==> config.mk <==
export PLATFORM = asap7
export DESIGN_NAME = adder6_sum_accum
export DESIGN_NICKNAME = d
export VERILOG_FILES = /design/src/rtl/adder6_sum_accum.sv
export SDC_FILE = /design/constraint.sdc
export NUM_CORES = 1
export LEC_CHECK = 0
export BUFFER_PORTS_ARGS = -buffer_cell BUFx2_ASAP7_75t_R
export CAP_MARGIN = 20
export CORE_ASPECT_RATIO = 0.5
export CORE_UTILIZATION = 50
export CORNER = WC
export CTS_CLUSTER_SIZE = 16
export DETAILED_ROUTE_END_ITERATION = 16
export PLACE_DENSITY = 0.75
export SLEW_MARGIN = 10
export SYNTH_ARGS = -nofsm -noshare
export SYNTH_HDL_FRONTEND = slang
export SYNTH_SLANG_ARGS = --single-unit
==> constraint.sdc <==
# times in ps, capacitances in fF
create_clock -name clk -period 510 [get_ports clk]
set_input_delay 153 -clock clk [delete_from_list [all_inputs] [get_ports clk]]
set_output_delay 153 -clock clk [all_outputs]
set_load 2 [all_outputs]
==> src/rtl/adder6_sum_accum.sv <==
// Block accumulator behind the 6-bit adder: sums N_SAMPLES 7-bit results into a
// saturating ACC_W-bit total and hands each block off over a valid/ready output.
module adder6_sum_accum #(
  parameter int unsigned N_SAMPLES = 8,
  parameter int unsigned ACC_W     = 10,
  parameter int unsigned CNT_W     = 4
) (
  input  logic             clk,
  input  logic             rst,
  input  logic [6:0]       sum_in,
  input  logic             in_valid,
  output logic             in_ready,
  input  logic             flush,
  output logic [ACC_W-1:0] out_total,
  output logic [CNT_W-1:0] out_count,
  output logic             out_sat,
  output logic             out_valid,
  input  logic             out_ready
);

  typedef enum logic {ACCUM, HOLD} state_t;

  state_t           state, state_nxt;
  logic [ACC_W-1:0] acc, acc_nxt;
  logic [CNT_W-1:0] cnt, cnt_nxt;
  logic             sat, sat_nxt;
  logic [ACC_W-1:0] out_total_nxt;
  logic [CNT_W-1:0] out_count_nxt;
  logic             out_sat_nxt;
  logic             out_valid_nxt;

  logic             accept;
  logic [ACC_W:0]   sum_wide;
  logic             add_sat;
  logic [ACC_W-1:0] sum_clip;
  logic             close;

  assign in_ready = (state == ACCUM);
  assign accept   = in_valid & in_ready;

  // One extra bit of headroom exposes overflow so the add can clip to all ones.
  assign sum_wide = {1'b0, acc} + (ACC_W + 1)'(sum_in);
  assign add_sat  = sum_wide[ACC_W];
  assign sum_clip = add_sat ? '1 : sum_wide[ACC_W-1:0];

  assign close = (state == ACCUM) &&
                 ((accept && (cnt == CNT_W'(N_SAMPLES - 1))) ||
                  (flush && (accept || (cnt != '0))));

  always_comb begin
    state_nxt     = state;
    acc_nxt       = acc;
    cnt_nxt       = cnt;
    sat_nxt       = sat;
    out_total_nxt = out_total;
    out_count_nxt = out_count;
    out_sat_nxt   = out_sat;
    out_valid_nxt = out_valid;

    unique case (state)
      ACCUM: begin
        if (close) begin
          out_total_nxt = accept ? sum_clip : acc;
          out_count_nxt = cnt + CNT_W'(accept);
          out_sat_nxt   = sat | (accept & add_sat);
          out_valid_nxt = 1'b1;
          acc_nxt       = '0;
          cnt_nxt       = '0;
          sat_nxt       = 1'b0;
          state_nxt     = HOLD;
        end else if (accept) begin
          acc_nxt = sum_clip;
          cnt_nxt = cnt + 1'b1;
          sat_nxt = sat | add_sat;
        end
      end
      HOLD: begin
        if (out_ready) begin
          out_valid_nxt = 1'b0;
          state_nxt     = ACCUM;
        end
      end
      default: state_nxt = ACCUM;
    endcase
  end

  always_ff @(posedge clk) begin
    if (rst) begin
      state     <= ACCUM;
      acc       <= '0;
      cnt       <= '0;
      sat       <= 1'b0;
      out_total <= '0;
      out_count <= '0;
      out_sat   <= 1'b0;
      out_valid <= 1'b0;
    end else begin
      state     <= state_nxt;
      acc       <= acc_nxt;
      cnt       <= cnt_nxt;
      sat       <= sat_nxt;
      out_total <= out_total_nxt;
      out_count <= out_count_nxt;
      out_sat   <= out_sat_nxt;
      out_valid <= out_valid_nxt;
    end
  end

endmodule

* Yosys cells after proc, flatten, opt, wreduce, memory -nomap -nowiden
Index checks and enable logic that the tools add are counted.
** Operators by class
- Bitwise logic cells :: 5
- Multiplexer cells :: 13
- Equality and inequality tests :: 3
- Reduce and logical (&&, ||, !) cells :: 10
- Add/subtract/negate cells :: 3
** Operators with widths (count)
- two-way mux 10 bit :: 3
- adder 10 x 7 -> 11 bit :: 1
- two-way mux 4 bit :: 2
- two-way mux 1 bit :: 6
- AND reduction 2 bit :: 3
- adder 4 x 1 -> 4 bit :: 1
- adder 4 x 1 -> 4 bit, second input constant :: 1
- == test 4 x 3 -> 1 bit, second input constant :: 1
- case mux 1 bit (2 select lines) :: 2
- nonzero test 4 bit :: 1
- logical AND 1 bit :: 3
- bitwise AND 1 bit :: 2
- logical OR 1 bit :: 2
- inequality test 2 x 1 -> 1 bit, second input constant :: 1
- inequality test 2 bit, second input constant :: 1
- bitwise OR 1 bit :: 2
- nonzero test 2 bit :: 1
- inverter 1 bit :: 1
** Word-level totals
- Output and inout bits :: 17
- Bits of input ports :: 12
- Flip-flop bits (word level) :: 32

* Logic depth before layout (Yosys ltp)
Gate-level depths: netlist (run 1).
- Depth in word-level cells :: 8
- Depth in mapped cells :: 10

* Worst setup path after synthesis (run 1)
No wires, ideal clock.
- Path type :: input -> register
- Start point :: in sum_in[0]
- End point :: reg out_sat
- Library setup time :: 7.9 ps
- Setup slack :: -45.7 ps
- Buffers on the path :: 1
- Required time :: 502.1 ps
- Data arrival time :: 547.8 ps
- Cell stages on the path :: 9
- Cells stage by stage :: AND2x2 FAx1 MAJx2 MAJx2 OAI22x1 AND2x4 OR3x1 OA211x2 BUFx6f
** On the way
- Word-level cells in the longest chain between the ends :: 3
** Ends and longest elaborated chain
- from (decl) :: RTL line 10 : input logic [6:0] sum_in,
- adder 10 x 7 -> 11 bit :: RTL line 42 : assign sum_wide = {1'b0, acc} + (ACC_W + 1)'(sum_in);
- bitwise AND 1 bit :: RTL line 65 : out_sat_nxt = sat | (accept & add_sat);
- bitwise OR 1 bit :: RTL line 65
- to (signal assigned) :: RTL line 104 : out_sat <= out_sat_nxt;
- to (decl) :: RTL line 16 : output logic out_sat,
No other way between the ends.
A chain may end at the register's enable or synchronous reset.

* Worst setup path after layout (run 1)
- Start point :: reg acc[0]
- End point :: reg out_total[3]
** On the way
- Word-level cells in the longest chain between the ends :: 3
** Ends and longest elaborated chain
- from (decl) :: RTL line 24 : logic [ACC_W-1:0] acc, acc_nxt;
- from (signal assigned) :: RTL line 99 : acc <= acc_nxt;
- adder 10 x 7 -> 11 bit :: RTL line 42
- two-way mux 10 bit :: RTL line 44 : assign sum_clip = add_sat ? '1 : sum_wide[ACC_W-1:0];
- two-way mux 10 bit
- to (signal assigned) :: RTL line 102 : out_total <= out_total_nxt;
- to (decl) :: RTL line 14 : output logic [ACC_W-1:0] out_total,
No other way between the ends.

==> metrics.cfg, run 1 <==
[layout]
layout_commonest_cell=BUFx2
antenna_cells=0
layout_common_cells=BUFx2 (44), INVx1 (33), DFFHQNx1 (32)
fin_area_um2=33.5
register_area_um2=9.33
nFillCells=304
area_growth_pct=13.9
drive_gt1_frac=0.415
nNetsFinal=289
multi_input_area_um2=17.3
post-route-util=0.604

[routing]
m4_length_um=50
avgRoutedWirePerCell_um=1.67
ant_nets=0
wl_um=526
wirelength_m2_um=214
drt_iter0_markers=67
routed-wl-m3_um=243
top_layer=M5
drc_errors=0
viasPerCell=6.90
vias=2173
firstDrtPassIters=3

[critical_path]
path_cells=INVx1 -> AND2x4 -> FAx1 -> MAJx2 -> MAJx2 -> OAI22x1 -> NAND2x1 -> OA211x2 -> OAI22x1
worstSetupPathType=flip-flop to flip-flop
crit_required_ps=565
crit_family=adder cells
path_max_fanout=5
cp.arrival_ps=545
cp-start-kind=flip-flop
path_buf_inv=1
reg2regPathDepth=9
slowest_stage=DFFHQNx1
max_stage_delay_ps=85
cp_num_cells=9
cp-end-kind=flip-flop

[synth]
syn_nets=251
synth_ff_type=DFFHQNx1
synth_area_um2=29.4
synth-seq-cells=32
synth_seq_area_share=0.317
synthCells=238
ys_types=37
ys_warn_count=1
ys_async_sr_fraction=0
synth_area_per_cell_um2=0.124

[die]
io_pins=29
start_util=0.531
die-area_um2=95.3
die_x_um=12.8
core_area_um2=55.4
die_h_um=7.42
num_rows=19

[sta]
tightest_slew_ps=148
slew_headroom=0.538
timing.final.crit_period_ps=490
grt_setup_unrepaired=true
finalSetupViolCount=0
fin_skew_ps=5.08
max_freq_mhz=2040
drv_slew=0
tns_ps=0
whs_ps=77.9
fin_crit_sh=0.961
hold_viol_final=0

[worst_hold_path]
min_path_cells=1
hold_path.class=flip-flop to flip-flop

[cts]
ctsHoldBuffers=0
cts_resized=0
cts_root_buf=BUFx4
clk_pin_slew_ps=32
cts_max_level=2
clk_latency_ps=78
clkSinkCount=32
cts_setup_buffers=0
cts_made_buffers=5
cts_buffer_depth=2
cts_tree=built

[global_route]
grt_pass1_wl_um=883
grt_max_degree=16
grt_util_all_layers=0.0700
overflow=0
grt_pass1_vias=2003

[power]
p_switching_uw=47.8
intPower_uw=107
p_per_area_nw_per_um2=4640
clock_power_share=0.260
p_sw_frac=0.307
ir_worst_vdd_uv=2610
p_leak_nw=420
p_seq_frac=0.437
combPwrFrac=0.304

[run]
cap_violations=0

[placed_design]
placed_cell_area_um2=32.7
post-dp-hpwl_um=419
gp_congestion=0.541
port_buffers=28

[status]
status=finished, final reports clean

[layout make-up]
cell class	instances	share of cell area
multi-input cells	156	0.515
flip-flops and latches	32	0.279
repair buffers	47	0.104
inverters	34	0.0448
well taps	38	0.0331
clock buffers	7	0.0222
clock inverters	1	0.00218
[power groups by stage]
stage / combinational (mW) / sequential, mW / clock, mW
2_1_floorplan: 0.0406 / 0.0692 / 0
3_3_place_gp: 0.0467 / 0.0701 / 0
3_5_place_dp: 0.0471 / 0.0702 / 0
4_1_cts: 0.0472 / 0.0679 / 0.0406
5_1_grt: 0.0496 / 0.0681 / 0.0423
6_report: 0.0472 / 0.0679 / 0.0404
[metal layers]
metal / vias to the layer above / GRT usage
M5: 0 / 0.0208
M3: 116 / 0.131
M1: 877 / -
M7: - / 0
M2: 1156 / 0.163
M6: 0 / 0
M4: 24 / 0.0279
[Yosys cell counts (2+ instances only)]
cell type  number  area (um2)
AND2x2         18        1.57
AND3x1          9       0.787
AND4x1          3       0.306
AO21x1         13        1.14
AO221x1         3       0.437
AO22x1          3       0.394
AO32x1          4       0.467
AOI21x1         7       0.816
AOI22x1         2       0.292
BUFx2          10       0.729
BUFx3           4       0.350
BUFx6f          2       0.292
DFFHQNx1       32        9.33
INVx1          33        1.44
MAJx2           2       0.262
NAND2x1        14        1.22
NAND2x2         2       0.292
NOR2x1         10       0.875
OA211x2        11        1.28
OA21x2          7       0.714
OAI21x1         3       0.350
OAI22x1        11        1.60
OR2x2           9       0.787
OR3x1           6       0.525
OR4x1           2       0.204
XNOR2x1         3       0.525
XNOR2x2         5       0.802
[sequential cells by signal (all words and copies together) (netlist names)]
signal,count
acc,10
out_total,10
cnt,4
out_count,4
out_sat,1
out_valid,1
sat,1
state,1
[cell families (layout without fill, tap and decap cells)]
logic type	after synthesis	count (layout)	synth area share
buf+inv	50	89	0.0977
compound gates	67	67	0.272
simple gates	78	78	0.252
flops	32	32	0.317
fa+ha+maj	3	3	0.0159
xor+xnor	8	8	0.0451
[through the flow]
step           setup slack, ps  power, mW  cells
4_1_cts                   13.1      0.156    315
2_1_floorplan            -34.0      0.110    238
6_report                  19.9      0.155    315
5_1_grt                 -0.177      0.160    315
3_3_place_gp             -53.4      0.117    307
3_5_place_dp             -61.7      0.117    307
[final timing paths]
kind	from	to	slack, ps
setup reg to reg	acc[0]	out_total[3]	20
hold / removal	out_total[4]	out_total[4]	78
setup / recovery	acc[0]	out_total[3]	20
hold reg to reg	out_total[4]	out_total[4]	78
Power figures use the tool's default switching activity.
==> run 2, diff against run 1 <==
Settings changed: CORE_UTILIZATION 50 to 45, PLACE_DENSITY 0.75 to 0.69.
==> metrics.cfg, run 2 (synthesized netlist as in run 1, its figures left out) <==
[layout]
fin_area_um2=33.9  ; was 33.5 um2
antenna_cells=0  ; unchanged
post-route-util=0.550  ; was 0.604
nNetsFinal=293  ; was 289
area_growth_pct=15.1  ; was 13.9%
layout_common_cells=BUFx2 (50), INVx1 (33), DFFHQNx1 (32)  ; was BUFx2 (44), INVx1 (33), DFFHQNx1 (32)
top_regs=acc (10), out_total (10)  ; unchanged
layout_commonest_cell=BUFx2  ; unchanged
drive_gt1_frac=0.421  ; was 0.415

[run]
cap_violations=0  ; unchanged

[routing]
ant_nets=0  ; unchanged
viasPerCell=6.90  ; about the same
wl_um=554  ; was 526 um
routed-wl-m3_um=254  ; was 243 um
wirelength_m2_um=236  ; was 214 um
m4_length_um=42  ; was 50 um
drc_errors=0  ; unchanged
drt_iter0_markers=37  ; was 67
vias=2207  ; was 2173
avgRoutedWirePerCell_um=1.73  ; was 1.67 um
firstDrtPassIters=3  ; unchanged

[cts]
cts_made_buffers=5  ; unchanged
clkSinkCount=32  ; unchanged
cts_buffer_depth=2  ; unchanged
cts_tree=built  ; unchanged
cts_root_buf=BUFx4  ; unchanged
clk_pin_slew_ps=31  ; was 32 ps
clk_latency_ps=78  ; about the same
cts_max_level=2  ; unchanged

[die]
io_pins=29  ; unchanged
die_h_um=7.72  ; was 7.42 um
die-area_um2=104  ; was 95.3 um2
core_area_um2=61.5  ; was 55.4 um2
num_rows=20  ; was 19
die_x_um=13.4  ; was 12.8 um
start_util=0.478  ; was 0.531

[sta]
finalSetupViolCount=0  ; unchanged
max_freq_mhz=2020  ; was 2040 MHz
drv_slew=0  ; unchanged
hold_viol_final=0  ; unchanged
fin_crit_sh=0.971  ; was 0.961
grt_setup_unrepaired=true  ; unchanged
slew_headroom=0.467  ; was 0.538
tightest_slew_ps=170  ; was 148 ps
whs_ps=77.1  ; was 77.9 ps
timing.final.crit_period_ps=495  ; was 490 ps
fin_skew_ps=4.32  ; was 5.08 ps

[global_route]
grt_util_all_layers=0.0687  ; was 0.0700
grt_max_degree=16  ; unchanged
grt_pass1_vias=2048  ; was 2003
overflow=0  ; unchanged
grt_pass1_wl_um=901  ; was 883 um

[critical_path]
cp-end-kind=flip-flop  ; unchanged
worstSetupPathType=flip-flop to flip-flop  ; unchanged
slowest_stage=DFFHQNx1  ; unchanged
path_max_fanout=5  ; unchanged
r2r_slack_ps=15  ; was 20 ps
cp-start-kind=flip-flop  ; unchanged
max_stage_delay_ps=83  ; was 85 ps
path_cells=INVx1 -> AND2x4 -> FAx1 -> MAJx2 -> MAJx2 -> OAI22x1 -> NAND2x1 -> OA211x2 -> OAI22x1  ; unchanged
crit_required_ps=565  ; about the same
reg2regPathDepth=9  ; unchanged
cp.arrival_ps=550  ; was 545 ps

[placed_design]
placed_cell_area_um2=33.1  ; was 32.7 um2
post-dp-hpwl_um=440  ; was 419 um
port_buffers=28  ; unchanged
gp_congestion=0.540  ; was 0.541

[power]
p_per_area_nw_per_um2=4640  ; about the same
p_leak_nw=427  ; was 420 nW
ir_worst_vdd_uv=1550  ; was 2610 uV

[status]
status=finished, final reports clean  ; unchanged

[worst_hold_path]
min_path_cells=1  ; unchanged
hold_path.class=flip-flop to flip-flop  ; unchanged

## run 2: layout make-up
class	instances	area [um2]
Multi-Input combinational cell	156	17.3
Inverter	34	1.50
Tap cell	40	1.17
Timing Repair Buffer	51	3.81
Sequential cell	32	9.33
Fill cell	343	27.7
Clock buffer	7	0.787
## run 2: path summary, 6_finish.rpt
path / endpoint / from
setup / recovery: out_total[3] / acc[0]
hold / removal: out_total[2] / out_total[2]
setup reg to reg: out_total[3] / acc[0]
hold reg to reg: out_total[2] / out_total[2]
## run 2: through the flow
stage	setup slack, ps	total power [mW]	std cells	setup TNS, ps
2_1_floorplan	-34.0	0.110	238	-184
3_3_place_gp	-50.1	0.118	313	-776
3_5_place_dp	-57.4	0.118	313	-902
4_1_cts	11.4	0.157	320	0
5_1_grt	-2.75	0.162	320	-2.75
6_report	14.7	0.157	320	0
## run 2: critical path: cells and delay by family, from the launching register on
kind	cells	cell delay, ps
AOI/OAI and AO/OA	3	142
buffers and inverters	1	27
and+or+nand+nor	2	75
adders and majority gates	3	144
DFF	1	83
## run 2: power breakdown
group / switching (mW) / internal [mW] / total (mW)
Combinational: 0.0243 / 0.0236 / 0.0482
Clock: 0.0194 / 0.0217 / 0.0411
Sequential: 0.00364 / 0.0642 / 0.0679
Total: 0.0473 / 0.110 / 0.157
## run 2: per-layer routing
layer,part of all wire,track usage,up-vias
M1,-,-,882
M2,0.43,0.160,1191
M3,0.46,0.131,108
M6,0,0,0
M4,0.076,0.0243,26
M7,0,0,-
M5,0.036,0.0211,0
## run 2: repair_timing
item	4_1_cts	5_1_grt
hold buffers	0	0
setup buffers	0	0
endpoints found under the setup margin	0	4
gates resized for setup	0	1
==> run 3, diff against run 2 <==
Settings changed: PLACE_DENSITY 0.69 to 0.73.
==> metrics.cfg, run 3 (synthesized netlist as in run 1, its figures left out) <==
[sta]
whs_ps=77.8  ; was 77.1 ps
hold_viol_final=0  ; unchanged
setup_slack_ps=14.6  ; was 14.7 ps
fin_crit_sh=0.971  ; about the same
drv_slew=0  ; unchanged
grt_setup_unrepaired=true  ; unchanged
fin_skew_ps=4.47  ; was 4.32 ps
slew_headroom=0.655  ; was 0.467
max_freq_mhz=2020  ; about the same
finalSetupViolCount=0  ; unchanged
timing.final.crit_period_ps=495  ; about the same
tns_ps=0  ; unchanged
tightest_slew_ps=110  ; was 170 ps

[power]
intPower_uw=109  ; was 110 uW
power.total_uw=155  ; was 157 uW
p_switching_uw=46.0  ; was 47.3 uW
combPwrFrac=0.304  ; was 0.307
p_seq_frac=0.437  ; was 0.432
p_per_area_nw_per_um2=4630  ; was 4640 nW/um2
ir_worst_vdd_uv=1490  ; was 1550 uV
clock_power_share=0.259  ; was 0.261
p_leak_nw=420  ; was 427 nW
p_sw_frac=0.296  ; was 0.301

[layout]
drive_gt1_frac=0.415  ; was 0.421
post-route-util=0.546  ; was 0.550
multi_input_area_um2=17.3  ; unchanged
top_regs=acc (10), out_total (10)  ; unchanged
nFillCells=322  ; was 343
nNetsFinal=290  ; was 293
antenna_cells=0  ; unchanged
instances_no_fill=317  ; was 320
area_growth_pct=14.2  ; was 15.1%
register_area_um2=9.33  ; unchanged
fin_area_um2=33.6  ; was 33.9 um2
layout_commonest_cell=BUFx2  ; unchanged
layout_common_cells=BUFx2 (47), INVx1 (33), DFFHQNx1 (32)  ; was BUFx2 (50), INVx1 (33), DFFHQNx1 (32)

[critical_path]
crit_required_ps=565  ; about the same
worstSetupPathType=flip-flop to flip-flop  ; unchanged
path_max_fanout=5  ; unchanged
cp-end-kind=flip-flop  ; unchanged
rr_startpoint=acc[0]  ; unchanged
cp-startpoint=acc[0]  ; unchanged
cp.arrival_ps=550  ; about the same
cp-start-kind=flip-flop  ; unchanged

[die]
core_area_um2=61.5  ; unchanged
die_h_um=7.72  ; unchanged
num_rows=20  ; unchanged
start_util=0.478  ; unchanged
die-area_um2=104  ; unchanged
die_x_um=13.4  ; unchanged
io_pins=29  ; unchanged

[routing]
drt_iter0_markers=39  ; was 37
vias=2177  ; was 2207
drc_errors=0  ; unchanged
avgRoutedWirePerCell_um=1.69  ; was 1.73 um
ant_nets=0  ; unchanged
firstDrtPassIters=4  ; was 3
viasPerCell=6.87  ; was 6.90
wl_um=537  ; was 554 um

[cts]
cts_tree=built  ; unchanged
clk_pin_slew_ps=30  ; was 31 ps
cts_buffer_depth=2  ; unchanged
clk_latency_ps=77  ; was 78 ps
cts_root_buf=BUFx4  ; unchanged
clkSinkCount=32  ; unchanged
cts_max_level=2  ; unchanged
cts_setup_buffers=0  ; unchanged
cts_made_buffers=5  ; unchanged
ctsHoldBuffers=0  ; unchanged
cts_resized=0  ; unchanged

[global_route]
overflow=0  ; unchanged
grt_pass1_wl_um=903  ; was 901 um
grt_pass1_vias=2119  ; was 2048
grt_util_all_layers=0.0677  ; was 0.0687
grt_max_degree=16  ; unchanged

[placed_design]
place_ws_ps=-54.0  ; was -57.4 ps
post-dp-hpwl_um=431  ; was 440 um
gp_congestion=0.520  ; was 0.540
port_buffers=28  ; unchanged
dp_cells=310  ; was 313
placed_cell_area_um2=32.8  ; was 33.1 um2

[status]
status=finished, final reports clean  ; unchanged

[worst_hold_path]
hold_path.class=flip-flop to flip-flop  ; unchanged
min-delay-start=out_total[6]  ; was out_total[2]

[run]
cap_violations=0  ; unchanged

## run 3: cell types whose count changed in the layout (fill, tap and decap cells not counted), sizes merged
cell,before,now
BUF,58,55
## run 3: routing by layer
metal | up-vias | wire length, um | global-route usage
M1 | 875 | - | -
M2 | 1162 | 213 | 0.151
M3 | 118 | 251 | 0.136
M4 | 22 | 53 | 0.0224
M5 | 0 | 19 | 0.0207
M6 | 0 | 0 | 0
M7 | - | 0 | 0
## run 3: critical path, cell delays in order (launching register included)
cell	delay (ps)
DFFHQNx1	84
INVx1	26
AND2x4	32
FAx1	35
MAJx2	54
MAJx2	55
OAI22x1	46
NAND2x1	43
OA211x2	72
OAI22x1	24
## run 3: final cells by class
class                   count  area share
well taps                  40      0.0347
multi-input cells         156       0.514
repair buffers             48       0.105
inverters                  34      0.0447
clock buffers               7      0.0234
flip-flops and latches     32       0.278
## run 3: path summary, 6_finish.rpt
path / end / slack [ps] / cells past startpoint
worst min register to register: out_total[6] / 78 / 1
worst max-delay path: out_total[3] / 15 / 9
worst max register to register: out_total[3] / 15 / 9
worst min-delay path: out_total[6] / 78 / 1
## run 3: power by group through the flow
stage                     logic (mW)  clock network (mW)  registers (mW)
final                         0.0472              0.0402          0.0680
after global routing          0.0496              0.0426          0.0682
after CTS                     0.0473              0.0407          0.0680
after detailed placement      0.0471                   0          0.0702
after global placement        0.0468                   0          0.0702
after floorplan               0.0406                   0          0.0692
